===== src/rtl/rv32i_types.sv =====
// rtl/rv32i_types.sv - shared pipeline control types for the RV32I core
package rv32i_types;

    typedef enum logic {
        RUN   = 1'b0,
        STALL = 1'b1
    } pipe_state_e;

    typedef struct packed {
        logic pc_load;
        logic if_id_load;
        logic id_ex_load;
        logic ex_mem_load;
        logic mem_wb_load;
        logic if_id_flush;
        logic id_ex_flush;
        logic ex_mem_flush;
        logic mem_wb_flush;
        logic mem_stall;
    } pipe_ctrl_t;

    localparam pipe_ctrl_t CTRL_OFF      = 10'b00000_0000_0;
    localparam pipe_ctrl_t CTRL_STALL    = 10'b00000_0001_1;
    localparam pipe_ctrl_t CTRL_REDIRECT = 10'b11111_1100_0;
    localparam pipe_ctrl_t CTRL_BUBBLE   = 10'b00011_0100_0;
    localparam pipe_ctrl_t CTRL_NORMAL   = 10'b11111_0000_0;

    function automatic logic src_hit(input logic use_i, input logic [4:0] rs, input logic [4:0] rd);
        return use_i & (rs == rd);
    endfunction

endpackage


===== src/rtl/pipe_perf_counters.sv =====
// rtl/pipe_perf_counters.sv - wrap-around stall/bubble/redirect event counters
import rv32i_types::*;

module pipe_perf_counters (
    input  logic        clk_i,
    input  logic        rst_ni,
    input  logic        stall_i,
    input  logic        bubble_i,
    input  logic        flush_i,
    output logic [31:0] perf_stall_cyc_o,
    output logic [31:0] perf_bubble_o,
    output logic [31:0] perf_flush_o
);

    logic [31:0] stall_cyc_q, stall_cyc_d;
    logic [31:0] bubble_q, bubble_d;
    logic [31:0] flush_q, flush_d;

    always_comb begin
        stall_cyc_d = stall_cyc_q + {31'd0, stall_i};
        bubble_d    = bubble_q + {31'd0, bubble_i};
        flush_d     = flush_q + {31'd0, flush_i};
    end

    always_ff @(posedge clk_i or negedge rst_ni) begin
        if (!rst_ni) begin
            stall_cyc_q <= '0;
            bubble_q    <= '0;
            flush_q     <= '0;
        end else begin
            stall_cyc_q <= stall_cyc_d;
            bubble_q    <= bubble_d;
            flush_q     <= flush_d;
        end
    end

    assign perf_stall_cyc_o = stall_cyc_q;
    assign perf_bubble_o    = bubble_q;
    assign perf_flush_o     = flush_q;

endmodule


===== src/rtl/pipeline_ctrl.sv =====
// rtl/pipeline_ctrl.sv - stall/flush controller for the 5-stage pipeline (counters under PIPE_CTRL_PERF_EN)
import rv32i_types::*;

module pipeline_ctrl (
    input  logic        clk_i,
    input  logic        rst_ni,
    input  logic        imem_read_i,
    input  logic        imem_resp_i,
    input  logic        dmem_access_i,
    input  logic        dmem_resp_i,
    input  logic        ex_redirect_i,
    input  logic        ex_mem_read_i,
    input  logic [4:0]  ex_rd_i,
    input  logic [4:0]  id_rs1_i,
    input  logic [4:0]  id_rs2_i,
    input  logic        id_rs1_use_i,
    input  logic        id_rs2_use_i,
    output logic        pc_load_o,
    output logic        if_id_load_o,
    output logic        id_ex_load_o,
    output logic        ex_mem_load_o,
    output logic        mem_wb_load_o,
    output logic        if_id_flush_o,
    output logic        id_ex_flush_o,
    output logic        ex_mem_flush_o,
    output logic        mem_wb_flush_o,
    output logic        mem_stall_o,
    output logic [31:0] perf_stall_cyc_o,
    output logic [31:0] perf_bubble_o,
    output logic [31:0] perf_flush_o
);

    pipe_state_e state_q, state_d;
    logic        i_done_q, i_done_d;
    logic        d_done_q, d_done_d;
    logic        i_wait, d_wait, stall;
    logic        load_use, redirect, bubble;
    pipe_ctrl_t  ctrl;

    always_comb begin
        i_wait   = imem_read_i & ~imem_resp_i & ~i_done_q;
        d_wait   = dmem_access_i & ~dmem_resp_i & ~d_done_q;
        stall    = i_wait | d_wait;
        load_use = ex_mem_read_i & (ex_rd_i != 5'd0) &
                   (src_hit(id_rs1_use_i, id_rs1_i, ex_rd_i) | src_hit(id_rs2_use_i, id_rs2_i, ex_rd_i));
        redirect = ~stall & ex_redirect_i;
        bubble   = ~stall & ~ex_redirect_i & load_use;

        // A side that already answered must not be waited on again; flags live only within one stall.
        i_done_d = stall & (i_done_q | imem_resp_i);
        d_done_d = stall & (d_done_q | dmem_resp_i);

        state_d = state_q;
        case (state_q)
            RUN:     if (stall)  state_d = STALL;
            STALL:   if (!stall) state_d = RUN;
            default: state_d = RUN;
        endcase

        ctrl = CTRL_NORMAL;
        if (!rst_ni)       ctrl = CTRL_OFF;
        else if (stall)    ctrl = CTRL_STALL;
        else if (redirect) ctrl = CTRL_REDIRECT;
        else if (bubble)   ctrl = CTRL_BUBBLE;
    end

    always_ff @(posedge clk_i or negedge rst_ni) begin
        if (!rst_ni) begin
            state_q  <= RUN;
            i_done_q <= 1'b0;
            d_done_q <= 1'b0;
        end else begin
            state_q  <= state_d;
            i_done_q <= i_done_d;
            d_done_q <= d_done_d;
        end
    end

    assign pc_load_o      = ctrl.pc_load;
    assign if_id_load_o   = ctrl.if_id_load;
    assign id_ex_load_o   = ctrl.id_ex_load;
    assign ex_mem_load_o  = ctrl.ex_mem_load;
    assign mem_wb_load_o  = ctrl.mem_wb_load;
    assign if_id_flush_o  = ctrl.if_id_flush;
    assign id_ex_flush_o  = ctrl.id_ex_flush;
    assign ex_mem_flush_o = ctrl.ex_mem_flush;
    assign mem_wb_flush_o = ctrl.mem_wb_flush;
    assign mem_stall_o    = ctrl.mem_stall;

`ifdef PIPE_CTRL_PERF_EN
    pipe_perf_counters u_perf (
        .clk_i            (clk_i),
        .rst_ni           (rst_ni),
        .stall_i          (stall),
        .bubble_i         (bubble),
        .flush_i          (redirect),
        .perf_stall_cyc_o (perf_stall_cyc_o),
        .perf_bubble_o    (perf_bubble_o),
        .perf_flush_o     (perf_flush_o)
    );
`else
    assign perf_stall_cyc_o = 32'd0;
    assign perf_bubble_o    = 32'd0;
    assign perf_flush_o     = 32'd0;
`endif

endmodule


===== config.mk =====
export PLATFORM = asap7
export DESIGN_NAME = pipeline_ctrl
export DESIGN_NICKNAME = d
export VERILOG_FILES = /design/src/rtl/rv32i_types.sv /design/src/rtl/pipe_perf_counters.sv /design/src/rtl/pipeline_ctrl.sv
export SDC_FILE = /design/constraint.sdc
export NUM_CORES = 1
export LEC_CHECK = 0
export BUFFER_PORTS_ARGS = -buffer_cell BUFx4_ASAP7_75t_R
export CAP_MARGIN = 0
export CORE_AREA = 1 1 6.9 7.1
export CORNER = WC
export CTS_CLUSTER_DIAMETER = 10
export DETAILED_ROUTE_END_ITERATION = 10
export DIE_AREA = 0 0 7.9 8.1
export PLACE_DENSITY = 0.86
export SKIP_LAST_GASP = 1
export SLEW_MARGIN = 20
export SYNTH_ARGS = -nofsm -noshare
export SYNTH_HDL_FRONTEND = slang
export SYNTH_SLANG_ARGS = --single-unit
export TNS_END_PERCENT = 100

===== constraint.sdc =====
# times in ps, capacitances in fF
create_clock -name clk_i -period 1200 [get_ports clk_i]
set_clock_uncertainty 10 [all_clocks]
set_input_delay 360 -clock clk_i [delete_from_list [all_inputs] [get_ports clk_i]]
set_output_delay 360 -clock clk_i [all_outputs]
set_load 1 [all_outputs]

### Yosys cells after proc, flatten, opt, wreduce, memory -nomap -nowiden

Cells that the tools add are included.

* register bits after elaboration: 2

* bitwise operators: 23
* reductions and logical operators: 1
* equal/unequal tests: 2
* multiplexer cells: 4

Operators by type and width (count)
* $mux 10: 4
* $and 1x1->1: 13
* $eq 5x5->1: 2
* $not 1->1: 6
* $reduce_bool 5->1: 1
* $or 1x1->1: 4

### Longest topological paths before layout

Gate-level depths: netlist of run 1.

* depth in word-level cells: 11
* depth in mapped cells: 5

### Least setup slack after synthesis of run 1

Ideal clock, no wire load.

* path type: in2out
* start: in id_rs1_i[2]
* end: out if_id_load_o
* stages: 5
* arrival: 537.4 ps
* setup slack: 292.6 ps
* path buffers: 1
* data required time: 830.0 ps
* cell sequence: XNOR2x2 AND2x2 AO22x2 AOI21x1 BUFx2

* cells in the longest elaborated chain, start to end: 9

Ends and longest elaborated chain
* from (decl): RTL line pipeline_ctrl.sv:14 `input logic [4:0] id_rs1_i,`
* $eq 5x5->1: RTL line rv32i_types.sv:29 `return use_i & (rs == rd);`
* $and 1x1->1: RTL line rv32i_types.sv:29
* $or 1x1->1: RTL line pipeline_ctrl.sv:45 `(src_hit(id_rs1_use_i, id_rs1_i, ex_rd_i) | src_hit(id_rs2_use_i, id_rs2_i, ex_rd_i));`
* $and 1x1->1: RTL line pipeline_ctrl.sv:44 `load_use = ex_mem_read_i & (ex_rd_i != 5'd0) &`
* $and 1x1->1: RTL line pipeline_ctrl.sv:47 `bubble = ~stall & ~ex_redirect_i & load_use;`
* $mux 10: RTL line pipeline_ctrl.sv:64 `else if (bubble) ctrl = CTRL_BUBBLE;`
* $mux 10: RTL line pipeline_ctrl.sv:63 `else if (redirect) ctrl = CTRL_REDIRECT;`
* $mux 10: RTL line pipeline_ctrl.sv:62 `else if (stall) ctrl = CTRL_STALL;`
* $mux 10: RTL line pipeline_ctrl.sv:61 `if (!rst_ni) ctrl = CTRL_OFF;`
* to (decl): RTL line pipeline_ctrl.sv:19 `output logic if_id_load_o,`

Every way passes these cells.

### Worst setup path in the final report of run 1

* start: in ex_rd_i[2]
* end: out id_ex_flush_o

* cells in the longest elaborated chain, start to end: 9

Ends and longest elaborated chain
* from (decl): RTL line pipeline_ctrl.sv:13 `input logic [4:0] ex_rd_i,`
* $eq 5x5->1: RTL line rv32i_types.sv:29
* $and 1x1->1: RTL line rv32i_types.sv:29
* $or 1x1->1: RTL line pipeline_ctrl.sv:45
* $and 1x1->1 *: RTL line pipeline_ctrl.sv:44
* $and 1x1->1 *: RTL line pipeline_ctrl.sv:47
* $mux 10 *: RTL line pipeline_ctrl.sv:64
* $mux 10 *: RTL line pipeline_ctrl.sv:63
* $mux 10 *: RTL line pipeline_ctrl.sv:62
* $mux 10 *: RTL line pipeline_ctrl.sv:61
* to (decl): RTL line pipeline_ctrl.sv:24 `output logic id_ex_flush_o,`

Mark *: on every way between the ends. The rest lies on a longest branch, timed or not.

==> summary.txt, run 1 <==
Run
  – Max-cap violations: 0

Worst setup path
  – Worst Path Max Fanout: 3
  – RR Startpoint: d_done_q$_DFF_PN0_
  – CP endpoint kind: output port
  – CP endpoint: id_ex_flush_o
  – Worst-case reg-to-reg path depth: 2
  – WP data arrival: roughly 600 ps
  – Critical path required time: 830 ps
  – Reg-to-reg endpoint: i_done_q$_DFF_PN0_
  – Critical path origin: ex_rd_i[2]
  – Worst R2R Setup Slack: between 900 and 1000 ps
  – Critical path launch point type: input port
  – Crit Path Class: in2out

Place
  – Final Wtd Congestion: roughly 0.5
  – Hpwl dp: around 270 µm
  – Placed Cells: roughly 210
  – PortBufs: 33

Worst hold path
  – Worst min-delay path category: reg2reg

Die
  – Starting Density: a little over a third
  – Die width: a little under 8 µm
  – Row count: 22
  – Core region area: ~35 µm²
  – Die Footprint: approximately 64 µm²
  – # IOs: 131
  – Die height: about 8.1 µm

Clock tree
  – CTS Buf Count: 3
  – Sinks on Clock Net: 2
  – Worst skew pair latency: approximately 47 ps
  – Post-cts resize count: 0
  – H-tree depth: 1
  – Setup bufs post-CTS: 0
  – CTS tree: built
  – Reg clk slew, reported paths: ~11 ps
  – CTS Root Cell: BUFx2
  – Maximum buffer depth of the clock tree: 2
  – Hold buffer count at cts: 0

Final layout
  – Nets: 200
  – Non-Filler Instances: 217
  – Sequential Area: ~0.76 µm²
  – Most common cell after layout, fill and taps aside: TIELOx1
  – Ant diodes: 0
  – Area of the multi-input gates: around 3.5 µm²
  – Most frequent cells in the layout: TIELOx1, BUFx4, XNOR2x2
  – Area Growth Syn to Fin: 14.5%
  – Share of layout cells above drive strength 1: 32.9%
  – Fillers: between 200 and 250

Pwr
  – Sw frac: around two fifths
  – Maximum VDD drop: ~0.44 mV
  – Leakage power: around 110 nW
  – Logic pwr share: between 60% and 70%
  – Internal Power: slightly below 0.000007 W
  – Net Switching: 0.00000429 W
  – Reg power frac: between 10 and 15%
  – Total power: about 0.000011 W
  – P per Cell Area: 808 mW/mm²
  – Clock power share: between 20% and 30%

Detailed routing
  – Detail Route Antenna Nets: 0
  – M2 wire length: roughly 48 µm
  – DR iter-0 viols: 0
  – Via count: ~840
  – M3 wire len: 105 µm
  – Post-DR vias/cell: slightly below 4
  – Post-detailed-routing wire length: about 270 µm
  – DR WL/cell: 1.24 µm
  – DR pass1 iterations: 1
  – WL M4: between 70 and 80 µm
  – DRC viols: 0

Timing
  – Fin. Hold Viols: 0
  – Final worst path period need: ~960 ps
  – Fmax achieved: ~1000 MHz
  – Period Utilization, post-route: roughly 80%
  – Setup_tns: 0 ps
  – Rel. slew slack: 84.9%
  – RSZ-0062 raised after global routing: false
  – Worst slew pin tran: ~48 ps
  – # setup viols final: 0
  – Fin. max-slew vios: 0

Synth
  – Top cell type's share of synthesized area: about 60%
  – Post-synth top area cell: BUFx2
  – Warnings, synthesis: 1
  – Register bit count reported by yosys: 2
  – Seq/Total Area, Yosys: under 10%
  – Cells after Synth: about 140
  – Post-Syn Area per Cell: approximately 0.086 µm²
  – Top post-synthesis cells by area: BUFx2, XNOR2x2, DFFASRHQNx1
  – Synth cell types: 19
  – Mapped cell area: around 12 µm²

Global routing
  – First-pass GRT wire length: around 380 µm
  – GRT Residual Overflow: 0
  – Largest net degree at the start of global routing: 7
  – Number of global-route vias before repair: between 900 and 1000
  – Total Routing Usage GR: between 4 and 5%

Outcome
  – Status: completed
## kinds of logic after synthesis
group           after synthesis  share of synthesized area [%]
buf+inv                     109                           64.1
simple gates                 11                           8.83
xor+xnor                     10                           13.3
compound gates                7                           6.77
flops                         2                           6.29
other cells                   2                          0.726
## power by group through the flow
stage | Sequential, W | Clock, W | Combinational (W)
after floorplan | 0.00000113 | 0 | 0.00000854
after global placement | 0.00000113 | 0 | 0.00000706
after detailed placement | 0.00000114 | 0 | 0.00000710
after CTS | 0.00000112 | 0.00000278 | 0.00000711
after global routing | 0.00000112 | 0.00000293 | 0.00000782
final | 0.00000112 | 0.00000271 | 0.00000733
## flip-flops by register name, summed over array words and instances, names as in the netlist
name      cells
d_done_q      1
i_done_q      1
## routing by layer
metal	up-vias	global-route usage, %	share of wire (%)
M1	302	-	-
M2	320	5.03	18
M3	151	8.59	39
M4	71	7.54	29
M5	0	3.89	14
M6	0	0	0
M7	-	0	0
## critical path, cell delays in order
cell and delay [ps]:
BUFx4 31, XNOR2x2 52, AND2x2 29, AO22x2 42
AO21x2 37, BUFx4 40
## Yosys cell counts
cell type,count
AND2x2,2
AND3x1,3
AND3x2,1
AND4x1,2
AND4x2,1
AO21x2,1
AO22x2,1
AOI21x1,1
BUFx2,101
DFFASRHQNx1,2
INVx1,7
INVx2,1
NAND2x1,1
OA21x2,3
OA33x2,1
OR5x1,1
TIEHIx1,1
TIELOx1,1
XNOR2x2,10
## worst min path at each step
| stage | to | from | cells after the start | slack [ps] |
|---|---|---|---|---|
| 2_1_floorplan | i_done_q$_DFF_PN0_ | i_done_q$_DFF_PN0_ | 2 | 98 |
| 3_3_place_gp | i_done_q$_DFF_PN0_ | i_done_q$_DFF_PN0_ | 2 | 101 |
| 3_5_place_dp | i_done_q$_DFF_PN0_ | i_done_q$_DFF_PN0_ | 2 | 103 |
| 4_1_cts | i_done_q$_DFF_PN0_ | i_done_q$_DFF_PN0_ | 2 | 103 |
| 5_1_grt | d_done_q$_DFF_PN0_ | d_done_q$_DFF_PN0_ | 2 | 106 |
| 6_report | i_done_q$_DFF_PN0_ | i_done_q$_DFF_PN0_ | 2 | 103 |
## metrics by stage
| stage | utilization, % | hold WS [ps] | cell area, µm² | worst slack, ps |
|---|---|---|---|---|
| after floorplan | - | 98.4 | 16.3 | 293 |
| after global placement | 39.2 | 101 | 13.6 | 238 |
| after detailed placement | 39.2 | 103 | 13.6 | 237 |
| after CTS | 39.9 | 103 | 13.8 | 236 |
| after global routing | 39.9 | 106 | 13.8 | 230 |
| final | 39.9 | 103 | 13.8 | 238 |
## final cells by class
| type | count | share of cell area [%] |
|---|---|---|
| multi-input cells | 28 | 25.2 |
| clock buffers | 3 | 1.58 |
| repair buffers | 33 | 24.4 |
| inverters | 8 | 2.64 |
| well taps | 44 | 9.29 |
| tie cells | 99 | 31.4 |
| flip-flops and latches | 2 | 5.49 |
Power figures use the tool's default switching activity.
==> run 2, diff against run 1 <==
--- a/config.mk
+++ b/config.mk
@@ -7,12 +7,12 @@
 export LEC_CHECK = 0
 export BUFFER_PORTS_ARGS = -buffer_cell BUFx4_ASAP7_75t_R
 export CAP_MARGIN = 0
-export CORE_AREA = 1 1 6.9 7.1
+export CORE_AREA = 1 1 7.2 7.4
 export CORNER = WC
 export CTS_CLUSTER_DIAMETER = 10
 export DETAILED_ROUTE_END_ITERATION = 10
-export DIE_AREA = 0 0 7.9 8.1
-export PLACE_DENSITY = 0.86
+export DIE_AREA = 0 0 8.2 8.4
+export PLACE_DENSITY = 0.79
 export SKIP_LAST_GASP = 1
 export SLEW_MARGIN = 20
 export SYNTH_ARGS = -nofsm -noshare
==> constraint.sdc (replaced) <==
# times in ps, capacitances in fF
create_clock -name clk_i -period 970 [get_ports clk_i]
set_clock_uncertainty 10 [all_clocks]
set_input_delay 291 -clock clk_i [delete_from_list [all_inputs] [get_ports clk_i]]
set_output_delay 291 -clock clk_i [all_outputs]
set_load 1 [all_outputs]
==> run 2 against run 1 <==
Power rose by 24%; flip-flop and latch count is the same; setup slack got worse by 93 ps; critical path type unchanged; largest power group unchanged.
==> summary.txt, run 2 (synthesized netlist as in run 1, its figures left out) <==
Outcome
  – Status: completed

Clock tree
  – Post-cts resize count: 0
  – Maximum buffer depth of the clock tree: 2
  – CTS Buf Count: 3
  – Hold buffer count at cts: 0
  – CTS Root Cell: BUFx2
  – Reg clk slew, reported paths: roughly 11 ps
  – Setup bufs post-CTS: 0
  – H-tree depth: 1
  – Sinks on Clock Net: 2
  – CTS tree: built
  – Worst skew pair latency: around 47 ps

Pwr
  – Leakage power: between 100 and 150 nW
  – Maximum VDD drop: roughly 0.25 mV
  – P per Cell Area: 995 mW/mm²
  – Total power: ~0.000014 W

Timing
  – Hold Slack: just over 100 ps
  – RSZ-0062 raised after global routing: false
  – # setup viols final: 0
  – Fmax achieved: roughly 1200 MHz
  – Period Utilization, post-route: 85.1%
  – Final worst path period need: slightly above 800 ps
  – Fin. max-slew vios: 0
  – Setup_tns: 0 ps
  – Fin. Hold Viols: 0
  – Final worst slack: between 100 and 150 ps
  – Worst slew pin tran: roughly 48 ps
  – Rel. slew slack: 85.0%

Worst setup path
  – Worst Path Max Fanout: 3
  – CP endpoint kind: output port
  – WP data arrival: between 500 and 600 ps
  – Critical path required time: 669 ps
  – Critical path launch point type: input port
  – Crit Path Class: in2out

Die
  – Core region area: approximately 38 µm²
  – Die height: ~8.4 µm
  – Row count: 23
  – Die Footprint: around 70 µm²
  – Die width: 8.20 µm
  – Starting Density: around a third
  – # IOs: between 100 and 150

Global routing
  – Total Routing Usage GR: under 10%
  – Number of global-route vias before repair: approximately 900
  – GRT Residual Overflow: 0
  – First-pass GRT wire length: 388 µm
  – Largest net degree at the start of global routing: 7

Final layout
  – Ant diodes: 0
  – Most common cell after layout, fill and taps aside: TIELOx1
  – Fillers: ~220
  – Largest registers: d_done_q x1, i_done_q x1
  – Share of layout cells above drive strength 1: around a third
  – Sequential Area: around 0.76 µm²
  – Area Growth Syn to Fin: 15.0%
  – Area of the multi-input gates: between 3 and 4 µm²
  – Most frequent cells in the layout: TIELOx1, BUFx4, XNOR2x2
  – Nets: 200

Detailed routing
  – Post-DR vias/cell: between 3 and 4
  – DR pass1 iterations: 2
  – Via count: around 830
  – DR iter-0 viols: 1
  – DRC viols: 0
  – Detail Route Antenna Nets: 0
  – DR WL/cell: around 1.2 µm
  – Post-detailed-routing wire length: 273 µm

Place
  – Final Wtd Congestion: 0.512
  – Setup WS pre-CTS: ~140 ps
  – Hpwl dp: approximately 270 µm
  – PortBufs: 33

Run
  – Max-cap violations: 0

Worst hold path
  – Worst min-delay path category: reg2reg
==> run 2: cell counts in the layout (fill, tap and decap cells not counted) <==
Identical to the previous run, type by type.
==> run 2: routing by layer <==
| layer | global-route usage (%) | wire length (µm) |
|---|---|---|
| M2 | 5.72 | 64 |
| M3 | 6.83 | 90 |
| M4 | 6.30 | 67 |
| M5 | 4.65 | 51 |
| M6 | 0 | 0 |
| M7 | 0 | 0 |
==> run 2: power breakdown <==
group | leakage, nW | switching [W] | internal [W]
Sequential | 3.95 | 0.0000000536 | 0.00000133
Clock | 2.83 | 0.000000963 | 0.00000240
Combinational | 108 | 0.00000431 | 0.00000463
==> run 2: worst paths after layout <==
| check | startpoint | endpoint | slack (ps) | cells after the start |
|---|---|---|---|---|
| max | ex_rd_i[2] | id_ex_flush_o | 145 | 6 |
| min | i_done_q$_DFF_PN0_ | i_done_q$_DFF_PN0_ | 102 | 2 |
| max reg2reg | d_done_q$_DFF_PN0_ | i_done_q$_DFF_PN0_ | 756 | 2 |
| min reg2reg | i_done_q$_DFF_PN0_ | i_done_q$_DFF_PN0_ | 102 | 2 |
| max in group asynchronous | rst_ni | d_done_q$_DFF_PN0_ | 702 | 1 |
| min in group asynchronous | rst_ni | i_done_q$_DFF_PN0_ | 233 | 1 |
==> run 2: area by class of cell <==
| type | instances | share of cell area, % |
|---|---|---|
| multi-input cells | 28 | 25.1 |
| clock buffers | 3 | 1.58 |
| tie cells | 99 | 31.2 |
| well taps | 46 | 9.67 |
| flip-flops and latches | 2 | 5.47 |
| repair buffers | 33 | 24.3 |
| inverters | 8 | 2.63 |
==> run 2: per-stage QoR <==
step | cell area, µm² | instances | util, %
after detailed placement | 13.6 | 216 | 35.7
after global routing | 13.9 | 219 | 36.3
after floorplan | 16.3 | 238 | -
after global placement | 13.6 | 216 | 35.7
after CTS | 13.9 | 219 | 36.3
final | 13.9 | 219 | 36.3
==> run 2: critical path, cell delays in order <==
cell	delay, ps
BUFx4	31
XNOR2x2	52
AND2x2	29
AO22x2	42
AO21x2	38
BUFx4	40
